<file path="src/rtl/pipeline_sequencer.sv">
// Instruction-history stage between fetch and decode: load-use bubbles, branch squash, HALT park.
// One-cycle latency fetch->command; fetch_ready is combinational and drops only on load-use or HALT.
module pipeline_sequencer #(
    parameter logic [15:0] NOP_WORD    = 16'hC0E0,
    parameter int unsigned FLUSH_DEPTH = 2,
    parameter logic [3:0]  HALT_OP     = 4'b1111
) (
    input  logic        clock,
    input  logic        reset,
    input  logic        fetch_valid,
    input  logic [15:0] fetch_word,
    output logic        fetch_ready,
    input  logic        branch_taken,
    input  logic        resume,
    output logic [15:0] command,
    output logic [15:0] before_command,
    output logic [15:0] two_before_cmd,
    output logic        issue_valid,
    output logic        halted,
    output logic [15:0] stall_count
);

    typedef enum logic [0:0] {
        ST_RUN  = 1'b0,
        ST_HALT = 1'b1
    } state_t;

    localparam logic [2:0] FLUSH_RELOAD = 3'(FLUSH_DEPTH - 1);

    state_t      state_q, state_d;
    logic [2:0]  flush_cnt_q, flush_cnt_d;
    logic [15:0] stall_count_q, stall_count_d;
    logic [15:0] command_q, before_q, two_before_q;
    logic        issue_valid_q;

    logic [15:0] next_cmd;
    logic        squash;
    logic        accept;
    logic        hazard;
    logic        is_halt;
    logic [2:0]  ld_dest;

    // A load in command conflicts with a reader of its destination on fetch.
    assign ld_dest = command_q[13:11];
    assign hazard  = (command_q[15:14] == 2'b00) && fetch_valid &&
                     (((fetch_word[15:14] != 2'b10) && (fetch_word[10:8]  == ld_dest)) ||
                      ((fetch_word[15:14] == 2'b11) && (fetch_word[13:11] == ld_dest)));
    assign is_halt = (fetch_word[15:14] == 2'b11) && (fetch_word[7:4] == HALT_OP);

    always_comb begin
        state_d       = state_q;
        flush_cnt_d   = flush_cnt_q;
        stall_count_d = stall_count_q;
        fetch_ready   = 1'b0;
        squash        = 1'b0;
        accept        = 1'b0;
        case (state_q)
            ST_RUN: begin
                squash = branch_taken || (flush_cnt_q != 3'd0);
                if (branch_taken) begin
                    flush_cnt_d = FLUSH_RELOAD;
                end else if (flush_cnt_q != 3'd0) begin
                    flush_cnt_d = flush_cnt_q - 3'd1;
                end
                if (squash) begin
                    // Wrong-path words are consumed so fetch can move past them.
                    fetch_ready = 1'b1;
                end else if (hazard) begin
                    fetch_ready = 1'b0;
                    if (stall_count_q != 16'hFFFF) begin
                        stall_count_d = stall_count_q + 16'd1;
                    end
                end else begin
                    fetch_ready = 1'b1;
                    accept      = fetch_valid;
                end
                if (accept && is_halt) begin
                    state_d = ST_HALT;
                end
            end
            ST_HALT: begin
                flush_cnt_d = 3'd0;
                if (resume) begin
                    state_d = ST_RUN;
                end
            end
            default: begin
                state_d = ST_RUN;
            end
        endcase
        next_cmd = accept ? fetch_word : NOP_WORD;
    end

    always_ff @(posedge clock) begin
        if (reset) begin
            state_q       <= ST_RUN;
            flush_cnt_q   <= 3'd0;
            stall_count_q <= 16'd0;
            command_q     <= NOP_WORD;
            before_q      <= NOP_WORD;
            two_before_q  <= NOP_WORD;
            issue_valid_q <= 1'b0;
        end else begin
            state_q       <= state_d;
            flush_cnt_q   <= flush_cnt_d;
            stall_count_q <= stall_count_d;
            two_before_q  <= before_q;
            before_q      <= command_q;
            command_q     <= next_cmd;
            issue_valid_q <= accept;
        end
    end

    assign command        = command_q;
    assign before_command = before_q;
    assign two_before_cmd = two_before_q;
    assign issue_valid    = issue_valid_q;
    assign halted         = (state_q == ST_HALT);
    assign stall_count    = stall_count_q;

endmodule
</file>
<file path="config.mk">
export PLATFORM = ihp-sg13g2
export DESIGN_NAME = pipeline_sequencer
export DESIGN_NICKNAME = d
export VERILOG_FILES = /design/src/rtl/pipeline_sequencer.sv
export SDC_FILE = /design/constraint.sdc
export NUM_CORES = 1
export LEC_CHECK = 0
export ABC_AREA = 1
export BUFFER_PORTS_ARGS = -buffer_cell sg13g2_buf_1
export CORE_MARGIN = 24
export CORE_UTILIZATION = 50
export DETAILED_ROUTE_END_ITERATION = 6
export PLACE_DENSITY_LB_ADDON = 0.15
export SYNTH_ARGS = -nofsm -noshare
export SYNTH_HDL_FRONTEND = slang
export SYNTH_SLANG_ARGS = --single-unit
</file>
<file path="constraint.sdc">
create_clock -name clock -period 2 [get_ports clock]
set_input_delay 0.2 -clock clock [delete_from_list [all_inputs] [get_ports clock]]
set_output_delay 0.2 -clock clock [all_outputs]
set_load 0.02 [all_outputs]
</file>
==> run summary, run 1 <==
Status -> complete, but fails checks
Failing checks -> max-fanout violations
Slew headroom -> 0.888
Grt ovf -> 0
Sw Ratio -> 0.150
Min-delay worst type -> in -> reg
Clock latency on the worst-skew pair -> 0.33 ns
# Taps -> 0
Number of antenna violations at the first check in global routing -> 0
Die ar. -> 0.0225 sq mm
Drt total wl -> 10100 microns
P_sw -> 0.440 mW
Die X -> 150 microns
Worst EP arrival -> 2.12 ns
Peak supply drop -> 2.63 mV
Data required, critical path -> 2.21 ns
# setup viols final -> 0
CP Class -> reg -> reg
Layout net count -> 501
Final Util -> 0.707
Sequential Power Share -> 0.630
Tcrit/Tclk final -> 0.956
Post-Synthesis Cells -> 271
Gr usage total -> 0.0639
Routed Antenna Nets -> 0
Initial Util -> 0.520
Post-synthesis sequential area ratio -> 0.650
Syn avg cell area -> 19.2 sq um
Router iterations before antenna repair -> 4
Largest fanout on the critical path -> 4
CORE AREA -> 0.0100 sq mm
Synth warn -> 1
Gpl congestion -> 0.516
Layout Cells excl Fill -> 489
Die height -> 150 microns
Vias/cell -> 4.58
Root buffer selected by CTS -> buf_4
Cell Area, Synth -> 0.00520 sq mm
Power per cell area -> 416 mW/mm^2
Vias in the first global route -> 2245
N_diodes -> 0
Max-fanout violation count -> 1
Int Pwr -> 2.50 mW
Clk slew on worst S/H paths -> 0.03 ns
Routed vias -> 2240
Post-DP HPWL -> 7890 microns
Clk pwr share -> 0.338
Slew @ Worst Pin -> 0.282 ns
Setup Skew -> 0.00332 ns
First-pass GRT wire length -> 15000 microns
Post-route cell area -> 0.00707 sq mm
Layout area overhead -> 35.9%
TritonCTS clock tree -> done
Row cnt -> 26
Final worst slack -> 0.0877 ns
Final slew viol count -> 0
Final hold vios -> 0
Worst Setup End Kind -> flip-flop
H-tree levels -> 4
Max-cap violations -> 0
Fillers -> 486
Share of cells above drive strength 1 -> 0.0838
Placed insts -> 432
# port buffers -> 87
Post-DR wirelength/cell -> 20.6 microns
Longest Clk Path Bufs -> 2
Seq cells post-synth -> 69
DRT iter0 DRCs -> 155
# DRC -> 0
Max Clk Rate -> 523 MHz
Num CTS Buffers -> 17
# IOs -> 88
Startpoint Class -> flip-flop
Cell Area, Placed -> 0.00636 sq mm
Distinct cells, synth -> 24
WHS -> 0.0331 ns
Largest net degree at the start of global routing -> 17
Leakage power -> 219 nW
Clk sinks -> 69
Final min period -> 1.91 ns
Comb pwr share -> 0.032
Pre-CTS setup slack -> 0.149 ns
## kinds of logic (layout without fill, tap and decap cells)
kind of cell	count (synthesis)	after routing	share of synthesized area
buffers and inverters	32	182	0.0401
flip-flops	69	69	0.650
other	1	69	0.00140
AND/OR/NAND/NOR	140	140	0.242
XOR/XNOR	14	14	0.0391
AO/OA/AOI/OAI	15	15	0.0272
## state kept, by name, summed over array words and instances, names as in the netlist
register	cells
before_command	16
stall_count	16
two_before_cmd	16
halted	1
flush_cnt_q	3
command	16
issue_valid	1
## synthesized netlist by cell type (all sizes together)
cell type / n / area (sq um)
nor3: 4 / 58.1
dfrbpq: 69 / 3380
xnor2: 7 / 102
nand2b: 12 / 109
tiehi: 1 / 7.26
and2: 1 / 9.07
nor2b: 38 / 345
nor2: 19 / 156
nor4: 7 / 76.2
nand2: 42 / 348
a21oi: 12 / 114
nand4: 2 / 21.8
buf: 8 / 76.2
nand3: 15 / 136
xor2: 7 / 102
o21ai: 3 / 27.2
inv: 24 / 132
## worst max-delay path, stage by stage (launching register included)
cell and delay [ns]:
dfrbpq_1 0.22, nand2_2 0.10, nor3_2 0.15, buf_1 0.10, buf_1 0.07, buf_1 0.07, buf_1 0.07, buf_1 0.06
buf_1 0.07, buf_1 0.06, buf_1 0.06, buf_1 0.07, buf_1 0.07, buf_1 0.08, buf_1 0.08, buf_1 0.07
buf_1 0.08, nand3_1 0.12, nand2_1 0.06, a21oi_1 0.08, nor2_2 0.06
## cell type report
cell class	count	area (sq um)	area share
clock buffers	17	392	0.0554
clock inverters	11	59.9	0.00847
inverters	24	132	0.0187
multi-input cells	169	1610	0.227
flip-flops and latches	69	3380	0.478
tie cells	69	501	0.0708
repair buffers	130	996	0.141
## routing by layer
layer | track usage | vias to the layer above | routed length (microns)
Metal1 | - | 1263 | -
Metal2 | 0.166 | 927 | 5570
Metal3 | 0.0974 | 50 | 4220
Metal4 | 0 | 0 | 312
Metal5 | 0 | - | 0
## placed cells by master (no fill, tap or decap)
cell | netlist | layout
xnor2_1 | 7 | 7
buf_1 | 6 | 124
a21oi_2 | 1 | 1
nor4_1 | 7 | 7
buf_8 | 1 | 16
dfrbpq_1 | 69 | 69
nor3_1 | 1 | 1
nand2_2 | 12 | 13
nor3_2 | 3 | 3
nor2b_1 | 38 | 38
nand2b_1 | 12 | 12
nor2_1 | 14 | 14
nor2_2 | 5 | 5
a21oi_1 | 11 | 11
nand3_1 | 15 | 15
and2_1 | 1 | 1
o21ai_1 | 3 | 3
inv_1 | 23 | 34
buf_4 | 0 | 2
tiehi | 1 | 69
xor2_1 | 7 | 7
nand2_1 | 30 | 29
dlygate4sd3_1 | 0 | 5
inv_2 | 1 | 1
nand4_1 | 2 | 2
## timing repair
action                     CTS  global route
setup buffers                0            24
hold endpoints to repair     3             2
gates resized for setup      0             1
setup endpoints to repair    0            10
hold buffers                 3             2
## power groups by stage
stage | sequential (mW) | combinational [mW] | clock [mW]
after CTS | 1.85 | 0.0904 | 1.02
after global placement | 1.87 | 0.0855 | 0
after detailed placement | 1.87 | 0.0865 | 0
final | 1.85 | 0.0940 | 0.995
after floorplan | 1.88 | 0.0484 | 0
after global routing | 1.85 | 0.107 | 1.09
## per-stage QoR
| stage | TNS (ns) | power [mW] |
|---|---|---|
| floorplan | 0 | 1.93 |
| global placement | 0 | 1.96 |
| detailed placement | 0 | 1.96 |
| CTS | 0 | 2.97 |
| global route | -0.180 | 3.05 |
| finish | 0 | 2.94 |
## path summary, 6_finish.rpt
| kind | start | endpoint | slack (ns) | cells after the start |
|---|---|---|---|---|
| min reg2reg | before_command[0] | two_before_cmd[0] | 0.27 | 1 |
| max reg2reg | stall_count[1] | stall_count[6] | 0.09 | 20 |
| max | stall_count[1] | stall_count[6] | 0.09 | 20 |
| min | fetch_word[11] | command[11] | 0.03 | 2 |
Power figures use the tool's default switching activity.
==> run 2, diff against run 1 <==
CORE_MARGIN = not set   (was 24)
==> run 2 against run 1 <==
Net effect:
- the run still ends with max-fanout violations unresolved
- global-route usage increased by 0.34 points
- first-iteration DRC count decreased by 36%
- final area decreased by 2.2%
- hold slack got worse by 0.017 ns
- flip-flop and latch count unchanged
- clock power about the same
- critical path type unchanged
- largest power group unchanged
- highest routed layer unchanged
==> run summary, run 2 (synthesis results as in run 1) <==
Router iterations before antenna repair -> 4
Post-route cell area -> 0.00691 sq mm
Status -> complete, but fails checks
Slew @ Worst Pin -> 0.285 ns
Layout net count -> 480
Clock latency on the worst-skew pair -> 0.33 ns
Final slew viol count -> 0
# IOs -> 88
CP Class -> reg -> reg
Min-delay worst type -> in -> reg
Gpl congestion -> 0.526
Clk slew on worst S/H paths -> 0.03 ns
Slew headroom -> 0.886
Power Total -> 2.94 mW
Vias in the first global route -> 2192
First-pass GRT wire length -> 13900 microns
Layout area overhead -> 32.9%
Die X -> 137 microns
Gr usage total -> 0.0673
Tcrit/Tclk final -> 0.917
Setup crit start -> stall_count[1]
Register area -> 0.00338 sq mm
WHS -> 0.0165 ns
Power per cell area -> 426 mW/mm^2
# setup viols final -> 0
Post-DR wirelength/cell -> 19.0 microns
Number of antenna violations at the first check in global routing -> 0
Vias/cell -> 4.57
Peak supply drop -> 3.63 mV
Post-DP HPWL -> 7140 microns
Root buffer selected by CTS -> buf_4
Commonest non-fill, non-tap cells in the layout -> buf_1 (102), dfrbpq_1 (69), tiehi (69)
Fillers -> 503
DRT Metal2 WL -> 4890 microns
Num CTS Buffers -> 17
Startpoint Class -> flip-flop
Grt ovf -> 0
Worst hold start -> fetch_word[2]
# DRC -> 0
# Taps -> 0
TritonCTS clock tree -> done
Multi-input gate area -> 0.00161 sq mm
Worst EP arrival -> 2.04 ns
CORE AREA -> 0.00995 sq mm
Metal4 WL -> 199 microns
Max-fanout violation count -> 1
Largest fanout on the critical path -> 6
Routed vias -> 2138
Cell Area, Placed -> 0.00634 sq mm
Final min period -> 1.83 ns
Worst Setup End Kind -> flip-flop
H-tree levels -> 4
Setup Skew -> 0.00223 ns
Die ar. -> 0.0188 sq mm
Failing checks -> max-fanout violations
Final Util -> 0.694
DRT iter0 DRCs -> 99
Drt total wl -> 8900 microns
Share of cells above drive strength 1 -> 0.0919
Leading cell type in the layout, fill and taps excluded -> buf_1
Die height -> 137 microns
Data required, critical path -> 2.21 ns
Routed Antenna Nets -> 0
Final hold vios -> 0
# port buffers -> 87
Longest Clk Path Bufs -> 2
Max Clk Rate -> 545 MHz
Largest net degree at the start of global routing -> 17
N_diodes -> 0
Clk sinks -> 69
Row cnt -> 26
Metal3 wire len -> 3810 microns
Max-cap violations -> 0
R2r startpoint -> stall_count[1]
Leakage power -> 222 nW
Setup tns final -> 0 ns
Initial Util -> 0.522
run 2: cell types whose count changed in the layout (fill, tap and decap cells not counted), sizes merged:
cell         previous run  this run
buf                   142       122
dlygate4sd3             5         4
run 2: per-layer routing:
metal / up-vias / share of wire / global-route usage
Metal5: - / 0 / 0
Metal4: 0 / 0.022 / 0.00147
Metal3: 36 / 0.43 / 0.104
Metal2: 874 / 0.55 / 0.172
Metal1: 1228 / - / -
run 2: worst max-delay path, stage by stage, from the launching register on:
cell and delay, ns:
dfrbpq_1 0.23, nand2_2 0.10, nor3_2 0.14, nand4_1 0.14, buf_4 0.11, nor3_2 0.11
nand4_1 0.21, nor3_2 0.15, buf_2 0.11, nand2_1 0.05, nand2_1 0.11, nand2_2 0.12
nand2_1 0.05, nor2b_1 0.09
run 2: what timing repair did:
action	CTS	global route
setup buffers	0	6
hold buffers	0	4
setup endpoints to repair	0	13
hold endpoints to repair	0	4
resized for setup	0	1
run 2: path summary, 6_finish.rpt:
kind | slack [ns] | endpoint | cells past startpoint
min | 0.02 | command[2] | 2
min reg2reg | 0.27 | before_command[10] | 1
max reg2reg | 0.17 | stall_count[5] | 13
max | 0.17 | stall_count[5] | 13
run 2: power by group:
part	internal, mW	switching (mW)	total (mW)
Sequential	1.85	0.00635	1.85
Clock	0.619	0.378	0.997
Combinational	0.0348	0.0562	0.0910
run 2: cell type report:
cell class	instances	area share
timing repair buffer	109	0.121
clock buffer	17	0.0567
clock inverter	11	0.00866
tie	69	0.0725
inverter	24	0.0192
multi-input combinational	169	0.233
sequential	69	0.489
run 2: per-stage QoR:
step           instances  setup slack (ns)
2_1_floorplan        339             0.174
3_3_place_gp         430             0.173
3_5_place_dp         430            0.0802
4_1_cts              458            0.0587
5_1_grt              468          -0.00412
6_report             468             0.166
==> run 3, diff against run 2 <==
clock period = 2.35 ns   (was 2 ns; I/O delays follow)
==> run 3 against run 2 <==
Net effect:
- the flow still finishes with violations (max-fanout violations)
- critical endpoint is now stall_count[6]
- final area down 1.7%
- non-clock buffer count decreased by 10
- clock power shrank 15%
- die area unchanged
- critical path type unchanged
==> run summary, run 3 (synthesis results as in run 1) <==
Status -> complete, but fails checks
Failing checks -> max-fanout violations
Max Clk Rate -> 515 MHz
Power per cell area -> 367 mW/mm^2
Clk pwr share -> 0.338
Die height -> 137 microns
Data required, critical path -> 2.56 ns
Metal3 wire len -> 3800 microns
Final worst slack -> 0.407 ns
Setup tns final -> 0 ns
Post-DP HPWL -> 6830 microns
Drt total wl -> 8490 microns
CORE AREA -> 0.00995 sq mm
Setup Skew -> 0.00259 ns
Longest Clk Path Bufs -> 2
Die X -> 137 microns
Largest net degree at the start of global routing -> 17
Final min period -> 1.94 ns
Row cnt -> 26
First-pass GRT wire length -> 13400 microns
Worst Setup End Kind -> flip-flop
Setup Buffers After CTS -> 0
Worst EP arrival -> 2.15 ns
Largest fanout on the critical path -> 7
Router iterations before antenna repair -> 4
Layout net count -> 470
P_sw -> 0.370 mW
Slew headroom -> 0.895
DRT Metal2 WL -> 4540 microns
Peak supply drop -> 3.23 mV
H-tree levels -> 4
Gr usage total -> 0.0651
Tcrit/Tclk final -> 0.827
Max-cap violations -> 0
# setup viols final -> 0
Most used cell along the critical path -> nand2_2
# DRC -> 0
Final hold vios -> 0
Post-DR wirelength/cell -> 18.5 microns
Die ar. -> 0.0188 sq mm
Clock latency on the worst-skew pair -> 0.33 ns
Leading cell type in the layout, fill and taps excluded -> buf_1
# port buffers -> 87
N_diodes -> 0
Vias/cell -> 4.44
Peak per-stage delay on the critical path -> 0.25 ns
CP cell instances -> nand2_2 > nor3_2 > nand4_1 > nor3_2 > nand4_1 > nor3_2 > nand3_1 > nand2_2 > buf_4 > nand2_2 > nand2_2 > nor2_2
Grt ovf -> 0
Layout area overhead -> 30.7%
Metal4 WL -> 150 microns
# IOs -> 88
Initial Util -> 0.522
# Taps -> 0
Post-cts gate resize count -> 0
Root buffer selected by CTS -> buf_4
Gpl congestion -> 0.536
DRT iter0 DRCs -> 84
Pre-CTS setup slack -> 0.415 ns
CP Class -> reg -> reg
CP bufs+invs -> 1
Comb pwr share -> 0.029
Max-fanout violation count -> 1
Routed vias -> 2034
Share of cells above drive strength 1 -> 0.0873
Sw Ratio -> 0.148
Slew @ Worst Pin -> 0.263 ns
Sequential Power Share -> 0.633
Min-delay worst type -> in -> reg
Commonest non-fill, non-tap cells in the layout -> buf_1 (98), dfrbpq_1 (69), tiehi (69)
TritonCTS clock tree -> done
Num CTS Buffers -> 17
Cts hold-fix bufs -> 0
Number of antenna violations at the first check in global routing -> 0
Leakage power -> 228 nW
Vias in the first global route -> 2119
Final slew viol count -> 0
Kind of cell adding the most delay to the critical path -> simple AND/OR/NAND/NOR gates
Power Total -> 2.49 mW
Clk slew on worst S/H paths -> 0.03 ns
RSZ-0062 raised after global routing -> false
Worst path slowest cell -> nand4_1
Clk sinks -> 69
Routed Antenna Nets -> 0
Startpoint Class -> flip-flop
Int Pwr -> 2.12 mW
run 3: cell types whose count changed in the layout (fill, tap and decap cells not counted), sizes merged:
| cell | change |
|---|---|
| buf | -6 |
| dlygate4sd3 | -4 |
run 3: layout make-up:
type	instances	area (sq um)
Sequential cell	69	3380
Fill cell	508	3160
Multi-Input combinational cell	169	1600
Timing Repair Buffer	99	726
Tie cell	69	501
Clock buffer	17	392
Inverter	24	132
Clock inverter	11	59.9
run 3: through the flow:
stage | cell area (sq um) | hold slack, ns | utilization | instances
2_1_floorplan | 5690 | 0.260 | - | 339
3_3_place_gp | 6340 | 0.256 | 0.637 | 430
3_5_place_dp | 6340 | 0.258 | 0.637 | 430
4_1_cts | 6790 | 0.0402 | 0.683 | 458
5_1_grt | 6790 | 0.0251 | 0.683 | 458
6_report | 6790 | 0.0541 | 0.683 | 458
run 3: path summary, 6_finish.rpt:
path	cells past startpoint	to	from	slack [ns]
setup / recovery	12	stall_count[6]	stall_count[0]	0.41
hold / removal	2	command[1]	fetch_word[1]	0.05
setup reg to reg	12	stall_count[6]	stall_count[0]	0.41
hold reg to reg	1	two_before_cmd[4]	before_command[4]	0.27
run 3: layer usage:
metal	vias to the layer above	share of wire	global-route usage
Metal3	19	0.45	0.103
Metal1	1205	-	-
Metal2	810	0.53	0.165
Metal5	-	0	0
Metal4	0	0.018	0
run 3: power by group through the flow:
stage | Sequential [mW] | Combinational, mW | Clock [mW]
final | 1.58 | 0.0736 | 0.843
after global routing | 1.58 | 0.0840 | 0.915
after CTS | 1.58 | 0.0731 | 0.866
after detailed placement | 1.59 | 0.0728 | 0
after global placement | 1.59 | 0.0724 | 0
after floorplan | 1.60 | 0.0412 | 0
run 3: worst register-to-register path: stages (launching register included):
cell and delay (ns):
dfrbpq_1 0.23, nand2_2 0.09, nor3_2 0.16, nand4_1 0.26, nor3_2 0.17, nand4_1 0.23
nor3_2 0.17, nand3_1 0.14, nand2_2 0.11, buf_4 0.15, nand2_2 0.06, nand2_2 0.04
nor2_2 0.03
